[src/rtl/common_types_pkg.sv]
// Shared types and constants for the AHB timer slice.
// - word_t / htrans_t : AHB-Lite data word and transfer-type encodings
// - REG_*             : register byte offsets within the timer window
// - IDX_*             : the same offsets as word indices (haddr[4:2])
// - CTRL_*            : bit positions inside CTRL
// - tmr_state_t       : bus response FSM states
package common_types_pkg;

  typedef logic [31:0] word_t;

  typedef enum logic [1:0] {
    HTRANS_IDLE   = 2'b00,
    HTRANS_BUSY   = 2'b01,
    HTRANS_NONSEQ = 2'b10,
    HTRANS_SEQ    = 2'b11
  } htrans_t;

  localparam logic [2:0] HSIZE_WORD = 3'b010;

  localparam logic [4:0] REG_CTRL     = 5'h00;
  localparam logic [4:0] REG_COUNT    = 5'h04;
  localparam logic [4:0] REG_COMPARE  = 5'h08;
  localparam logic [4:0] REG_STATUS   = 5'h0C;
  localparam logic [4:0] REG_PRESCALE = 5'h10;

  localparam logic [2:0] IDX_CTRL     = REG_CTRL[4:2];
  localparam logic [2:0] IDX_COUNT    = REG_COUNT[4:2];
  localparam logic [2:0] IDX_COMPARE  = REG_COMPARE[4:2];
  localparam logic [2:0] IDX_STATUS   = REG_STATUS[4:2];
  localparam logic [2:0] IDX_PRESCALE = REG_PRESCALE[4:2];

  localparam int CTRL_EN          = 0;
  localparam int CTRL_IRQ_EN      = 1;
  localparam int CTRL_AUTO_RELOAD = 2;

  typedef enum logic [1:0] {
    ST_IDLE,
    ST_DATA,
    ST_ERR1,
    ST_ERR2
  } tmr_state_t;

endpackage

[src/rtl/ahb_bus_if.sv]
// AHB-Lite slave-side bundle as presented by the bus multiplexor.
// slave modport: hsel, haddr, htrans, hwrite, hsize, hburst, hwdata, hready in;
//                hrdata, hreadyout, hresp out.
interface ahb_bus_if;
  import common_types_pkg::*;

  logic       hsel;
  word_t      haddr;
  htrans_t    htrans;
  logic       hwrite;
  logic [2:0] hsize;
  logic [2:0] hburst;
  word_t      hwdata;
  logic       hready;
  word_t      hrdata;
  logic       hreadyout;
  logic       hresp;

  modport slave (
    input  hsel, haddr, htrans, hwrite, hsize, hburst, hwdata, hready,
    output hrdata, hreadyout, hresp
  );

endinterface

[src/rtl/ahb_timer.sv]
// AHB-Lite memory-mapped 32-bit timer with compare match and level interrupt.
// Ports:
//   clk  - system clock, rising edge
//   nrst - asynchronous active-low reset
//   bus  - ahb_bus_if.slave (address decode to this block is done in the mux)
//   irq  - STATUS.MATCH & CTRL.IRQ_EN
// Optional build macro AHB_TIMER_PRESCALE_EN adds the 16-bit PRESCALE register
// at offset 0x10; without it that offset answers with an ERROR response.
//
// Response FSM:
//   state   | meaning
//   ST_IDLE | no data phase in progress
//   ST_DATA | zero-wait OKAY data phase of an accepted transfer
//   ST_ERR1 | first ERROR cycle (hreadyout low)
//   ST_ERR2 | second ERROR cycle (hreadyout high), may accept next transfer
module ahb_timer
  import common_types_pkg::*;
#(
  parameter word_t COMPARE_RST = 32'hFFFF_FFFF
) (
  input  logic      clk,
  input  logic      nrst,
  ahb_bus_if.slave  bus,
  output logic      irq
);

  tmr_state_t r_state, w_state_nxt;
  logic [2:0] r_idx;
  logic       r_write;

  logic [2:0] r_ctrl;
  word_t      r_count;
  word_t      r_compare;
  logic       r_match;

  logic [2:0] w_idx;
  logic       w_mapped, w_accept, w_err;
  logic       w_wr, w_wr_ctrl, w_wr_count, w_wr_compare, w_wr_status;
  logic       w_tick, w_set_match;
  logic       w_hreadyout, w_hresp;
  word_t      w_rdata;
  logic       w_unused;

  assign w_unused = ^{bus.hburst, bus.haddr[31:5]};
  assign w_idx    = bus.haddr[4:2];

`ifdef AHB_TIMER_PRESCALE_EN
  assign w_mapped = (w_idx <= IDX_PRESCALE);
`else
  assign w_mapped = (w_idx <= IDX_STATUS);
`endif

  assign w_accept = bus.hsel & bus.hready &
                    ((bus.htrans == HTRANS_NONSEQ) | (bus.htrans == HTRANS_SEQ));
  assign w_err    = (bus.hsize != HSIZE_WORD) | (bus.haddr[1:0] != 2'b00) | ~w_mapped;

  always_ff @(posedge clk or negedge nrst) begin
    if (!nrst) begin
      r_state <= ST_IDLE;
      r_idx   <= '0;
      r_write <= 1'b0;
    end else begin
      r_state <= w_state_nxt;
      if (w_accept) begin
        r_idx   <= w_idx;
        r_write <= bus.hwrite;
      end
    end
  end

  // hready is low only during ERR1, so no new address phase can be accepted there.
  always_comb begin
    w_state_nxt = ST_IDLE;
    w_hreadyout = 1'b1;
    w_hresp     = 1'b0;
    case (r_state)
      ST_ERR1: begin
        w_state_nxt = ST_ERR2;
        w_hreadyout = 1'b0;
        w_hresp     = 1'b1;
      end
      ST_ERR2: begin
        w_hresp = 1'b1;
        if (w_accept) w_state_nxt = w_err ? ST_ERR1 : ST_DATA;
      end
      default: begin
        if (w_accept) w_state_nxt = w_err ? ST_ERR1 : ST_DATA;
      end
    endcase
  end

  assign bus.hreadyout = w_hreadyout;
  assign bus.hresp     = w_hresp;

  assign w_wr         = (r_state == ST_DATA) & r_write;
  assign w_wr_ctrl    = w_wr & (r_idx == IDX_CTRL);
  assign w_wr_count   = w_wr & (r_idx == IDX_COUNT);
  assign w_wr_compare = w_wr & (r_idx == IDX_COMPARE);
  assign w_wr_status  = w_wr & (r_idx == IDX_STATUS);

`ifdef AHB_TIMER_PRESCALE_EN
  logic [15:0] r_prescale, r_pre_cnt;
  logic        w_wr_prescale;

  assign w_wr_prescale = w_wr & (r_idx == IDX_PRESCALE);
  assign w_tick        = r_ctrl[CTRL_EN] & (r_pre_cnt == r_prescale);

  always_ff @(posedge clk or negedge nrst) begin
    if (!nrst) begin
      r_prescale <= '0;
      r_pre_cnt  <= '0;
    end else begin
      if (w_wr_prescale) r_prescale <= bus.hwdata[15:0];
      if (!r_ctrl[CTRL_EN] || w_wr_prescale || w_tick) r_pre_cnt <= '0;
      else                                            r_pre_cnt <= r_pre_cnt + 16'd1;
    end
  end
`else
  assign w_tick = r_ctrl[CTRL_EN];
`endif

  // A COUNT write suppresses both the increment and the compare for that cycle.
  assign w_set_match = w_tick & ~w_wr_count & (r_count == r_compare);

  always_ff @(posedge clk or negedge nrst) begin
    if (!nrst) begin
      r_ctrl    <= '0;
      r_count   <= '0;
      r_compare <= COMPARE_RST;
      r_match   <= 1'b0;
    end else begin
      if (w_wr_ctrl)    r_ctrl    <= bus.hwdata[2:0];
      if (w_wr_compare) r_compare <= bus.hwdata;
      if (w_wr_count)
        r_count <= bus.hwdata;
      else if (w_tick)
        r_count <= (w_set_match & r_ctrl[CTRL_AUTO_RELOAD]) ? '0 : r_count + 32'd1;
      // A match set by the tick wins over a simultaneous write-1-to-clear.
      if (w_set_match)                         r_match <= 1'b1;
      else if (w_wr_status && bus.hwdata[0])   r_match <= 1'b0;
    end
  end

  // Read data reflects register contents at the start of the data phase.
  always_comb begin
    w_rdata = '0;
    if (r_state == ST_DATA && !r_write) begin
      case (r_idx)
        IDX_CTRL:     w_rdata = {29'b0, r_ctrl};
        IDX_COUNT:    w_rdata = r_count;
        IDX_COMPARE:  w_rdata = r_compare;
        IDX_STATUS:   w_rdata = {31'b0, r_match};
`ifdef AHB_TIMER_PRESCALE_EN
        IDX_PRESCALE: w_rdata = {16'b0, r_prescale};
`endif
        default:      w_rdata = '0;
      endcase
    end
  end

  assign bus.hrdata = w_rdata;
  assign irq        = r_match & r_ctrl[CTRL_IRQ_EN];

endmodule

[src/flat_wrapper.sv]
// flat-port wrapper written by rule: the top's interface ports become plain ports
module ahb_timer_flat import common_types_pkg::*;
#(
  parameter word_t COMPARE_RST = 32'hFFFF_FFFF
)
  (clk, nrst, irq, bus_hsel, bus_haddr, bus_htrans, bus_hwrite, bus_hsize, bus_hburst, bus_hwdata, bus_hready, bus_hrdata, bus_hreadyout, bus_hresp);
  ahb_bus_if bus_i ();
  input  logic clk;
  input  logic nrst;
  output logic irq;
  input wire logic [$bits(bus_i.hsel)-1:0] bus_hsel;
  input wire logic [$bits(bus_i.haddr)-1:0] bus_haddr;
  input wire logic [$bits(bus_i.htrans)-1:0] bus_htrans;
  input wire logic [$bits(bus_i.hwrite)-1:0] bus_hwrite;
  input wire logic [$bits(bus_i.hsize)-1:0] bus_hsize;
  input wire logic [$bits(bus_i.hburst)-1:0] bus_hburst;
  input wire logic [$bits(bus_i.hwdata)-1:0] bus_hwdata;
  input wire logic [$bits(bus_i.hready)-1:0] bus_hready;
  output wire logic [$bits(bus_i.hrdata)-1:0] bus_hrdata;
  output wire logic [$bits(bus_i.hreadyout)-1:0] bus_hreadyout;
  output wire logic [$bits(bus_i.hresp)-1:0] bus_hresp;
  assign bus_i.hsel = bus_hsel;
  assign bus_i.haddr = bus_haddr;
  assign bus_i.htrans = bus_htrans;
  assign bus_i.hwrite = bus_hwrite;
  assign bus_i.hsize = bus_hsize;
  assign bus_i.hburst = bus_hburst;
  assign bus_i.hwdata = bus_hwdata;
  assign bus_i.hready = bus_hready;
  assign bus_hrdata = bus_i.hrdata;
  assign bus_hreadyout = bus_i.hreadyout;
  assign bus_hresp = bus_i.hresp;
  ahb_timer #(.COMPARE_RST(COMPARE_RST)) u_core (.clk(clk), .nrst(nrst), .bus(bus_i), .irq(irq));
endmodule
[config.mk]
export PLATFORM = asap7
export DESIGN_NAME = ahb_timer_flat
export DESIGN_NICKNAME = d
export VERILOG_FILES = /design/src/rtl/common_types_pkg.sv /design/src/rtl/ahb_bus_if.sv /design/src/rtl/ahb_timer.sv /design/src/flat_wrapper.sv
export SDC_FILE = /design/constraint.sdc
export NUM_CORES = 1
export LEC_CHECK = 0
export ABC_AREA = 1
export BUFFER_PORTS_ARGS = -buffer_cell BUFx2_ASAP7_75t_R
export CAP_MARGIN = 20
export CORE_UTILIZATION = 32
export CORNER = BC
export CTS_BUF_LIST = BUFx4_ASAP7_75t_R
export DETAILED_ROUTE_END_ITERATION = 10
export PLACE_DENSITY = 0.61
export SYNTH_ARGS = -nofsm -noshare
export SYNTH_HDL_FRONTEND = slang
export SYNTH_SLANG_ARGS = --single-unit
[constraint.sdc]
# times in ps, capacitances in fF
create_clock -name clk -period 460 [get_ports clk]
set_input_delay 46 -clock clk [delete_from_list [all_inputs] [get_ports clk]]
set_output_delay 46 -clock clk [all_outputs]
set_load 1 [all_outputs]
==> results list, run 1 <==
- Status: finished clean
- Total Neg Setup Slack: 0 ps
- Clock-pin slew was measured on the worst setup and hold paths at just under 20 ps.
* Half-perimeter wire length after detailed placement: roughly 1200 um
* Commonest non-fill, non-tap cells in the layout: INVx1_ASAP7_75t_R, BUFx2_ASAP7_75t_R, DFFASRHQNx1_ASAP7_75t_R, TIEHIx1_ASAP7_75t_R, NOR2x1_ASAP7_75t_R
* Part of the Yosys area used for sequential elements: between 30 and 40%
- From left edge to right edge, the die measures 17.7 um.
- Including well taps, the total number of placed cells is 834.
- The number of antenna diodes in the final layout is 0.
- DRC errors left: 0
- After the first detailed-routing iteration, the DRC count stood at around 110.
- Core box area: roughly 240 um^2
- The first TritonRoute pass finished after 4 iterations.
- For this block, wires on M2 add up to roughly 680 um.
- Worst Setup Path Type: register to primary output
- Largest net degree at the start of global routing: 47
- In this run the remaining antenna-violating nets after routing total 0.
* Congestion Overflow GR: 0
- In the detailed route, the total length drawn on M4 is between 150 and 200 um.
- Startpoint class of the critical path: register
- The clock passes through at most 2 buffers.
* Skew-Pair Late Insertion Delay: ~50 ps
- Count of different cell masters after synthesis: 32
- about 110 I/O pins were placed.
* PostCTS Resize Cnt: 0
- After layout, the design draws a total of approximately 1200 uW.
* VDD IR max: between 0.003 and 0.004 V
- Number of register bits inferred by synthesis: 74
* Setup Buffers After CTS: 0
- For this run, the post-layout net count is roughly 810.
* Most frequently used flop master after synthesis: DFFASRHQNx1_ASAP7_75t_R
- The routed design has 1780 um of wire.
- Clock tree synthesis inserted a total of 9 buffers.
* Die ar.: between 300 and 400 um^2
- CP Capture Type: primary output
* Net Sw Frac: between 40% and 50%
- Unrepaired setup endpoints after global routing: false
- Across all layers, the routed design uses between 5000 and 6000 vias.
- After synthesis, the share of flip-flops with an asynchronous set or reset is 100%.
- CTS placed an instance of BUFx4_ASAP7_75t_R at the clock tree root.
- The count of cells in the finished layout, fillers not included, comes to 850.
- Die H: between 15 and 20 um
- Fraction of final layout cells sized beyond drive strength 1: 27.4%
* Worst-Margin Slew: ~170 ps
- For the worst setup path, the data arrival time is ~300 ps.
- The cell count after synthesis came out at ~600.
- Dividing total power by cell area gives a power density of between 10000 and 15000 nW/um^2.
- Crit share post-route: around three quarters
- Cells fill 37.6% of the core in the end.
- Initial Utilization: approximately a third
- Int Pwr: a little under 700 uW
* Synth-to-Final Area Change: 15.2%
- TritonCTS clock tree: done
* Minimum setup slack among reg-to-reg paths: 137 ps
- The clock drives 74 sinks.
- Switching power: 538 uW
- Hold_ws: 7.81 ps
* Mean area per synthesized cell: ~0.13 um^2
- Relative contribution of combinational cells to total power: 52.1%
* Cell leakage power: around 0.047 uW
- Final Max Tran Viols: 0
- Remaining max-slew budget at the tightest pin: a little under half
* Post-DR vias/cell: about 6.8
* Global-route wire length before repair: roughly 2800 um
- CTS built an H-tree with a depth of 3.
- The share of total power dissipated in sequential elements is a little over a third.
* Detailed-routed wire length on M3: ~870 um
- Placement row count: between 50 and 60
- At the end of routability-driven placement, the weighted congestion stood at ~0.57.
- Dividing the detail-routed wire length by the instance count gives 2.10 um.
- Global routing consumed, over all layers together, approximately 7% of the routing resources.
* Req. time, crit path: roughly 410 ps
- In this run, the clock network consumes 13.1% of the power.
- In this run the cell area of the synthesized design comes to 78.4 um^2.
* Top achievable clock speed: 2870 MHz
* Number of buffers inserted for hold repair after clock tree synthesis: 0
* Critical-path maximum fanout: 36
- Maximum capacitance violations: 0
- For the final database, setup skew stands at around 4.5 ps.
- Via count of the first global-routing pass: approximately 5500
* Final worst path period need: ~350 ps
- Hold Crit Class: input pin to register
- Number of failing setup endpoints in the final timing report: 0
* Number of warnings printed during yosys synthesis: 1
- Leaving out fill and tap cells, the most frequent cell in the layout is INVx1_ASAP7_75t_R.
* PortBufs: 80
- Final hold violations: 0
## final cells by class
cell class	count	area [um^2]
Fill cell	1267	150
Multi-Input combinational cell	396	43.5
Sequential cell	74	28.1
Timing Repair Buffer	88	6.59
Inverter	88	3.91
Tap cell	114	3.32
Tie cell	74	3.24
Clock buffer	9	0.919
Clock inverter	7	0.831
## critical path, cell delays in order (launching register included)
cell and delay, ps:
DFFASRHQNx1_ASAP7_75t_R 41, BUFx3_ASAP7_75t_R 35, INVx1_ASAP7_75t_R 21, AND3x1_ASAP7_75t_R 52, BUFx3_ASAP7_75t_R 37, AO32x1_ASAP7_75t_R 24
AND2x2_ASAP7_75t_R 14, BUFx2_ASAP7_75t_R 14
## layer usage
metal  GRT usage, %  part of all wire [%]  vias up
M1                -                     -     2174
M2             16.2                    38     3233
M3             14.1                    49      294
M4             2.13                   8.6       72
M5             2.46                   4.8        0
M6                0                     0        0
M7                0                     0        -
## cells by family (layout without fill, tap and decap cells)
kind of cell,count (synthesis),after routing,share of synthesized area [%]
and+or+nand+nor,188,188,21.9
AOI/OAI and AO/OA,155,155,22.7
buffers and inverters,122,192,8.74
DFF,74,74,35.8
xor gates and xnor gates,53,53,10.9
other,1,74,0.0558
## cell usage after synthesis, drive strengths merged, types with 7 or more instances
library cell | instances | area share, %
BUF | 34 | 3.8
DFFASRHQN | 74 | 36
OAI21 | 41 | 6.1
AO32 | 34 | 5.1
INV | 88 | 5.0
NAND2 | 50 | 5.8
AND3 | 37 | 4.1
XNOR2 | 33 | 6.8
OR4 | 7 | 0.91
NOR2 | 53 | 6.2
AO21 | 43 | 4.8
XOR2 | 20 | 4.1
AOI22 | 32 | 6.0
AND2 | 34 | 3.8
## path summary, 6_finish.rpt
check	cells after the start	startpoint	endpoint
max	7	u_core.r_idx[1]	bus_hrdata[18]
min	2	bus_hwrite	u_core.r_write
max reg2reg	8	u_core.r_state[0]	u_core.r_count[4]
min reg2reg	1	u_core.r_match	u_core.r_match
max in group asynchronous	2	nrst	u_core.r_compare[19]
min in group asynchronous	1	nrst	u_core.r_idx[2]
## power groups by stage
stage	clock (uW)	combinational [uW]	sequential, uW
3_3_place_gp	0	632	431
6_report	159	634	424
2_1_floorplan	0	589	417
3_5_place_dp	0	634	432
4_1_cts	162	636	425
5_1_grt	170	666	431
## stage by stage
stage / setup WS (ps) / cell area (um^2)
floorplan: 254 / 81.6
global placement: 140 / 88.6
detailed placement: 140 / 88.6
CTS: 113 / 90.3
global route: 99.1 / 90.3
finish: 112 / 90.3
## sequential cells by signal, indices dropped and copies added, names as in the netlist
signal	cells
u_core.r_count	32
u_core.r_compare	32
u_core.r_match	1
u_core.r_ctrl	3
u_core.r_idx	3
u_core.r_state	2
u_core.r_write	1
Power figures use the tool's default switching activity.
==> run 2: changes to the inputs <==
ABC_AREA = 0   (was 1)
PLACE_DENSITY = 0.64   (was 0.61)
clock period = 282 ps   (was 460 ps; I/O delays follow)
==> run 2 against run 1 <==
Via count is 0.45% higher; flip-flop and latch count stayed put; core utilization is 2.3 points higher; sequential share of layout area is 0.33 points higher; combinational power is 86% higher; worst setup slack worse by 110 ps; sequential power is 99% higher; count of clock-buffer cells in the layout is 1 higher; power is 85% higher; die area is 6.0% lower; register-to-register slack worse by 120 ps; critical path depth is 1 lower; highest routed layer unchanged.
==> results list, run 2 <==
* Status: finished clean
- Setup repair after global routing left no endpoint under its margin.
- Clock tree synthesis selected as its root buffer the cell BUFx4_ASAP7_75t_R.
- Most frequently used flop master after synthesis: DFFASRHQNx1_ASAP7_75t_R
- The number of global-route vias before repair is between 5000 and 6000.
* GRT Total Usage: approximately 7.5%
- Synth area leaders: DFFASRHQNx1_ASAP7_75t_R, OAI22x1_ASAP7_75t_R, AO21x1_ASAP7_75t_R, NOR2x1_ASAP7_75t_R, AND2x2_ASAP7_75t_R
- After detailed routing, the number of remaining DRC violations is 0.
- Most frequent cell after synthesis: DFFASRHQNx1_ASAP7_75t_R
- Startpoint class of the critical path: register
* TritonCTS clock tree: done
* Crit share post-route: a little over nine tenths
- Placement row count: 55
- Dividing total power by cell area gives a power density of approximately 25000 nW/um^2.
* Antenna Diode Count: 0
* Half-perimeter wire length after detailed placement: 1350 um
- Minimum setup slack among reg-to-reg paths: ~15 ps
- Max-cap violations in this run came to 0.
* Most used standard cells in the synthesized netlist: DFFASRHQNx1_ASAP7_75t_R, AO21x1_ASAP7_75t_R, INVx1_ASAP7_75t_R
- Synth-to-Final Area Change: 22.3%
- The clock passes through at most 2 buffers.
* Per-cell routed wire length: 2.19 um
- Sequential cells were found to cover about two fifths of the synthesized design area.
* Detailed-routed wire length on M3: roughly 900 um
- The clock network is responsible for between 10% and 20% of the overall power.
* Number of register bits inferred by synthesis: 74
- The tightest min-delay check is of the input pin to asynchronous set/reset pin type.
- Count of different cell masters after synthesis: 32
- The number of hold-slack violations in the final timing report came to 0.
- After detailed routing, the number of vias per cell comes to between 6 and 7.
* Total chip power: between 2000 and 2500 uW
* Final worst path period need: 279 ps
- Capture instance of the worst register-to-register path: u_core.r_count[28]
- The share of total power dissipated in sequential elements is 37.4%.
- Across the routed clock network, the largest skew measured is around 3.6 ps.
* Share of flip-flops with an asynchronous set or reset: 100%
* Req. time, crit path: between 200 and 300 ps
- Global-route wire length before repair: roughly 2800 um
- CP Capture Type: primary output
* Vias after detailed routing: between 5000 and 6000
- Net switching is 40.7% of the power.
- Number of warnings printed during yosys synthesis: 1
* Detailed router's first-iteration violation count: approximately 130
* Congestion Overflow GR: 0
- Entering global routing, the biggest net connects 31 pins.
- Share of Yosys cell area claimed by the top area cell type: a little under two fifths
* Die H: roughly 17 um
- A synthesized cell averages 0.139 um^2.
- Initial Utilization: about a third
- Number of sinks handled by clock tree synthesis: 74
- Synth Cell Area: roughly 73 um^2
* R2r startpoint: u_core.r_count[2]
* Skew-Pair Late Insertion Delay: roughly 48 ps
* Fraction of final layout cells sized beyond drive strength 1: 37.3%
* Depth of the CTS H-tree: 3
- Combinational cells account for a little over half of the total power.
- The die covers ~290 um^2.
- M2 wire length: a little over 700 um
- For this run, the top clock speed supported by timing is between 3000 and 4000 MHz.
- Commonest non-fill, non-tap cells in the layout: BUFx2_ASAP7_75t_R, DFFASRHQNx1_ASAP7_75t_R, TIEHIx1_ASAP7_75t_R
- Arrival time of the worst setup path: between 200 and 300 ps
- Pre-antenna DRT Iters: 4
- Core box area: ~220 um^2
* Final weighted congestion in routability-driven placement: roughly 0.55
- For this design the static power due to leakage is 0.0457 uW.
- VDD IR max: approximately 0.005 V
- The max-slew violation count was 0.
- Int Pwr: 1340 uW
- By startpoint and endpoint, the worst setup path is classified as register to primary output.
- Counting the buffers created by CTS gives 9.
- Top cell type by total area after synthesis: DFFASRHQNx1_ASAP7_75t_R
- The die is 17.1 um wide.
* Remaining max-slew budget at the tightest pin: between 70% and 80%
- Most common cell after layout, fill and taps aside: BUFx2_ASAP7_75t_R
- PortBufs: 80
* Worst-Margin Slew: 89.9 ps
* Number of failing setup endpoints in the final timing report: 0
- Once detail routing completed, the nets flagged for antenna violations numbered 0.
* Ports: approximately 110
- M4 routed wirelength: 166 um
* Switching power: roughly 920 uW
* Total Neg Setup Slack: 0 ps
- Cells after Synth: 527
- Count of cells along the worst register-to-register path: 7
- Total number of nets in the final design: roughly 800
- Critical-path maximum fanout: 20
- The largest registers in the layout are u_core.r_compare x32, u_core.r_count x32.
* Clock-pin slew of the registers on the worst-case setup and hold paths: 18 ps
- The final layout contains routed wiring with a total length of 1820 um.
-- run 2: metrics by stage --
stage / setup WS (ps) / cells / hold slack [ps] / utilization (%) / area [um^2]
after floorplan: 32.6 / 600 / 2.41 / - / 76.3
after global placement: 20.7 / 777 / 43.0 / 38.0 / 85.0
after detailed placement: 20.0 / 777 / 43.3 / 38.0 / 85.0
after CTS: 5.64 / 830 / 1.30 / 39.9 / 89.2
after global routing: 0.215 / 832 / 0.567 / 39.9 / 89.4
final: 3.24 / 832 / 2.43 / 39.9 / 89.4
-- run 2: what timing repair did --
action,CTS,global route
endpoints found under the setup margin,1,17
hold buffers,38,0
setup buffers,0,2
gates resized for setup,2,3
endpoints found under the hold margin,76,0
-- run 2: area by class of cell --
type                       count  area (um^2)
clock buffer                  10         1.02
tie                           74         3.24
inverter                      49         2.14
tap                          110         3.21
multi-input combinational    359         39.6
clock inverter                 5        0.306
sequential                    74         28.1
timing repair buffer         151         11.8
fill                        1175          134
-- run 2: cells by family after synthesis --
| logic type | synth area share (%) |
|---|---|
| flip-flops | 38.4 |
| AND/OR/NAND/NOR | 22.5 |
| XOR/XNOR | 6.84 |
| other | 0.0598 |
| AO/OA/AOI/OAI | 24.7 |
| buffers and inverters | 7.52 |
-- run 2: power by group through the flow --
stage | clock network (uW) | logic, uW | registers, uW
3_3_place_gp | 0 | 1150 | 850
6_report | 233 | 1180 | 842
2_1_floorplan | 0 | 1010 | 811
5_1_grt | 245 | 1230 | 855
3_5_place_dp | 0 | 1160 | 851
4_1_cts | 234 | 1170 | 842
-- run 2: worst max-delay path by stage --
stage,from,endpoint,slack (ps),cells past startpoint
6_report,u_core.r_idx[0],bus_hrdata[12],3,6
5_1_grt,u_core.r_idx[0],bus_hrdata[12],0.2,6
4_1_cts,u_core.r_idx[1],bus_hrdata[0],6,6
3_5_place_dp,u_core.r_count[2],u_core.r_count[16],20,7
3_3_place_gp,u_core.r_count[2],u_core.r_count[16],21,7
2_1_floorplan,u_core.r_count[0],u_core.r_count[31],33,6
-- run 2: layer usage --
metal	track usage (%)	part of all wire, %	vias to the layer above
M2	17.8	39	3264
M7	0	0	-
M4	1.94	9.1	53
M5	2.32	3.0	0
M3	14.5	48	319
M6	0	0	0
M1	-	-	2163
-- run 2: critical path: stages (launching register included) --
cell and delay (ps):
DFFASRHQNx1_ASAP7_75t_R 52, INVx1_ASAP7_75t_R 18, OR3x1_ASAP7_75t_R 33, BUFx4f_ASAP7_75t_R 28
OAI22x1_ASAP7_75t_R 21, AND2x2_ASAP7_75t_R 19, BUFx2_ASAP7_75t_R 13
==> run 3: changes to the inputs <==
PLACE_DENSITY = 0.62   (was 0.64)
clock period = 280 ps   (was 282 ps; I/O delays follow)
==> run 3 against run 2 <==
Register-to-register slack gained 3 ps; count of clock-buffer cells in the layout shrank 1; largest cell class unchanged; non-clock buffer count rose by 8; hold slack improved by 0.29 ps; design area rose by 0.78%; combinational power about the same; sequential share of layout area shrank 0.24 points; worst setup slack better by 9.4 ps; critical path type unchanged; final cell count increased by 1.1%; core utilization grew 0.31 points.
==> results list, run 3 (synthesized netlist as in run 2, its figures left out) <==
- Placement row count: between 50 and 60
- Global routing finished with a remaining overflow of 0.
* Status: finished clean
- Number of failing setup endpoints in the final timing report: 0
* Worst Setup Path Type: register to primary output
- Critical-path maximum fanout: 30
- In the final layout, the registers with the most flip-flops are u_core.r_compare x32, u_core.r_count x32.
- In this run the static leakage power is between 0.04 and 0.05 uW.
- GRT Total Usage: roughly 7.6%
- Detailed routing placed a total of approximately 170 um of wire on M4.
- The repair_antennas step left the layout with diodes totalling 0.
- Req. time, crit path: approximately 250 ps
- Total number of nets in the final design: approximately 800
- Dividing the detail-routed wire length by the instance count gives 2.18 um.
* DRC errors left: 0
* Count of cells along the worst register-to-register path: 7
- Summed over all nets, wire length on M3 after detailed routing comes to just under 900 um.
* Root Buffer: BUFx4_ASAP7_75t_R
* Routed wire length: ~1800 um
- In this run the worst hold path is classified as input pin to register.
- Unrepaired setup endpoints after global routing: false
* PortBufs: 80
- Hold_ws: 2.72 ps
- The die is ~17 um wide.
- The number of global-route vias before repair is 5444.
- In this run the remaining antenna-violating nets after routing total 0.
- Leaving out fill and tap cells, the most frequent cells in the layout are BUFx2_ASAP7_75t_R, DFFASRHQNx1_ASAP7_75t_R, TIEHIx1_ASAP7_75t_R.
- The post-route netlist has a little under two fifths of its cells at a drive strength greater than 1.
- Initial Utilization: 32.7%
* Remaining max-slew budget at the tightest pin: between 60% and 70%
- Top achievable clock speed: between 3000 and 4000 MHz
- Pre-antenna DRT Iters: 4
* Global-route wire length before repair: approximately 2900 um
- After detailed routing, the number of vias per cell comes to ~7.0.
- Along the worst hold path, the cell count comes to 4.
- TritonCTS clock tree: done
- At the worst endpoint, the arrival time is approximately 240 ps.
* Maximum clock insertion buffer count: 2
- The congestion estimate from routability-driven global placement came to roughly 0.56.
* Die ar.: approximately 300 um^2
- Most common cell after layout, fill and taps aside: BUFx2_ASAP7_75t_R
* Start point of the worst min-delay path: bus_hsize[1]
* Depth of the CTS H-tree: 3
- Counting I/O delays and the setup requirement, the final critical path takes about 270 ps.
- Maximum capacitance violations: 0
* Fill cells: 1147
- VDD sags by at most roughly 0.0050 V.
- The path with the worst hold slack has its endpoint at u_core.r_state[0].
- For the pin with the worst max-slew slack, the measured transition is 113 ps.
* Vias after detailed routing: ~6000
* Ports: approximately 110
- From bottom edge to top edge, the die measures 17.1 um.
- The max-slew violation count was 0.
- Final Skew: approximately 4.4 ps
* Synth-to-Final Area Change: 23.2%
- Clock-pin slew was measured on the worst setup and hold paths at ~21 ps.
* Number of sinks handled by clock tree synthesis: between 70 and 80
* Power density cells: 25500 nW/um^2
* Capture instance of the worst register-to-register path: u_core.r_count[16]
* Cts bufs inserted: 9
- STA classifies the critical path startpoint as a register.
* Minimum setup slack among reg-to-reg paths: 18 ps
- Core box area: around 220 um^2
* R2r startpoint: u_core.r_count[2]
- Skew-Pair Late Insertion Delay: 50 ps
- The detailed router put a total of 705 um of wire on M2.
- Half-perimeter wire length after detailed placement: about 1400 um
- After routing, the total negative slack on setup checks comes to 0 ps.
* Final hold violations: 0
- Detailed router's first-iteration violation count: around 150
- Largest net degree at the start of global routing: 66
- Crit share post-route: 95.5%
- STA classifies the critical path endpoint as a primary output.
[run 3: per-layer routing]
layer	vias up	part of all wire (%)	track usage, %
M1	2178	-	-
M2	3285	38	17.9
M3	387	48	14.8
M4	65	9.3	1.94
M5	0	4.0	2.84
M6	0	0	0
M7	-	0	0
[run 3: cell type report]
type | instances | area [um^2] | share of cell area (%)
clock buffers | 9 | 0.919 | 1.02
flip-flops and latches | 74 | 28.1 | 31.1
well taps | 110 | 3.21 | 3.56
inverters | 49 | 2.14 | 2.38
repair buffers | 159 | 12.4 | 13.8
tie cells | 74 | 3.24 | 3.59
multi-input cells | 359 | 39.6 | 43.9
clock inverters | 7 | 0.539 | 0.599
[run 3: worst max-delay path by stage]
stage / startpoint / to / slack [ps] / depth (start not counted)
after detailed placement: u_core.r_count[2] / u_core.r_count[16] / 23 / 7
final: u_core.r_idx[2] / bus_hrdata[0] / 13 / 6
after global routing: u_core.r_idx[2] / bus_hrdata[0] / 3 / 6
after floorplan: u_core.r_count[0] / u_core.r_count[31] / 31 / 6
after global placement: u_core.r_count[2] / u_core.r_count[16] / 24 / 7
after CTS: u_core.r_idx[2] / bus_hrdata[20] / 2 / 6
[run 3: metrics by stage]
| stage | setup WS, ps | utilization (%) | instances | power [uW] | area (um^2) |
|---|---|---|---|---|---|
| after floorplan | 30.6 | - | 600 | 1830 | 76.3 |
| after global placement | 23.5 | 38.1 | 779 | 2030 | 85.1 |
| after detailed placement | 22.8 | 38.1 | 779 | 2030 | 85.1 |
| after CTS | 2.32 | 40.1 | 836 | 2290 | 89.6 |
| after global routing | 2.51 | 40.3 | 841 | 2380 | 90.1 |
| final | 12.6 | 40.3 | 841 | 2300 | 90.1 |
[run 3: report_power, final]
| group | leakage [uW] | switching (uW) | internal, uW |
|---|---|---|---|
| sequential | 0.00792 | 247 | 602 |
| clock | 0.00106 | 156 | 90.3 |
| combinational | 0.0373 | 540 | 660 |
[run 3: timing repair]
action | in CTS | in global routing
endpoints found under the setup margin | 1 | 21
gates resized for setup | 2 | 2
hold buffers | 40 | 3
hold endpoints to repair | 69 | 3
pin swaps | 0 | 0
setup buffers | 1 | 2
[run 3: worst max-delay path, stage by stage, from the launching register on]
cell                     delay [ps]
DFFASRHQNx1_ASAP7_75t_R          53
NAND2x1_ASAP7_75t_R              19
OR2x2_ASAP7_75t_R                20
BUFx4f_ASAP7_75t_R               37
OA222x2_ASAP7_75t_R              36
NOR2x1_ASAP7_75t_R                8
BUFx2_ASAP7_75t_R                15
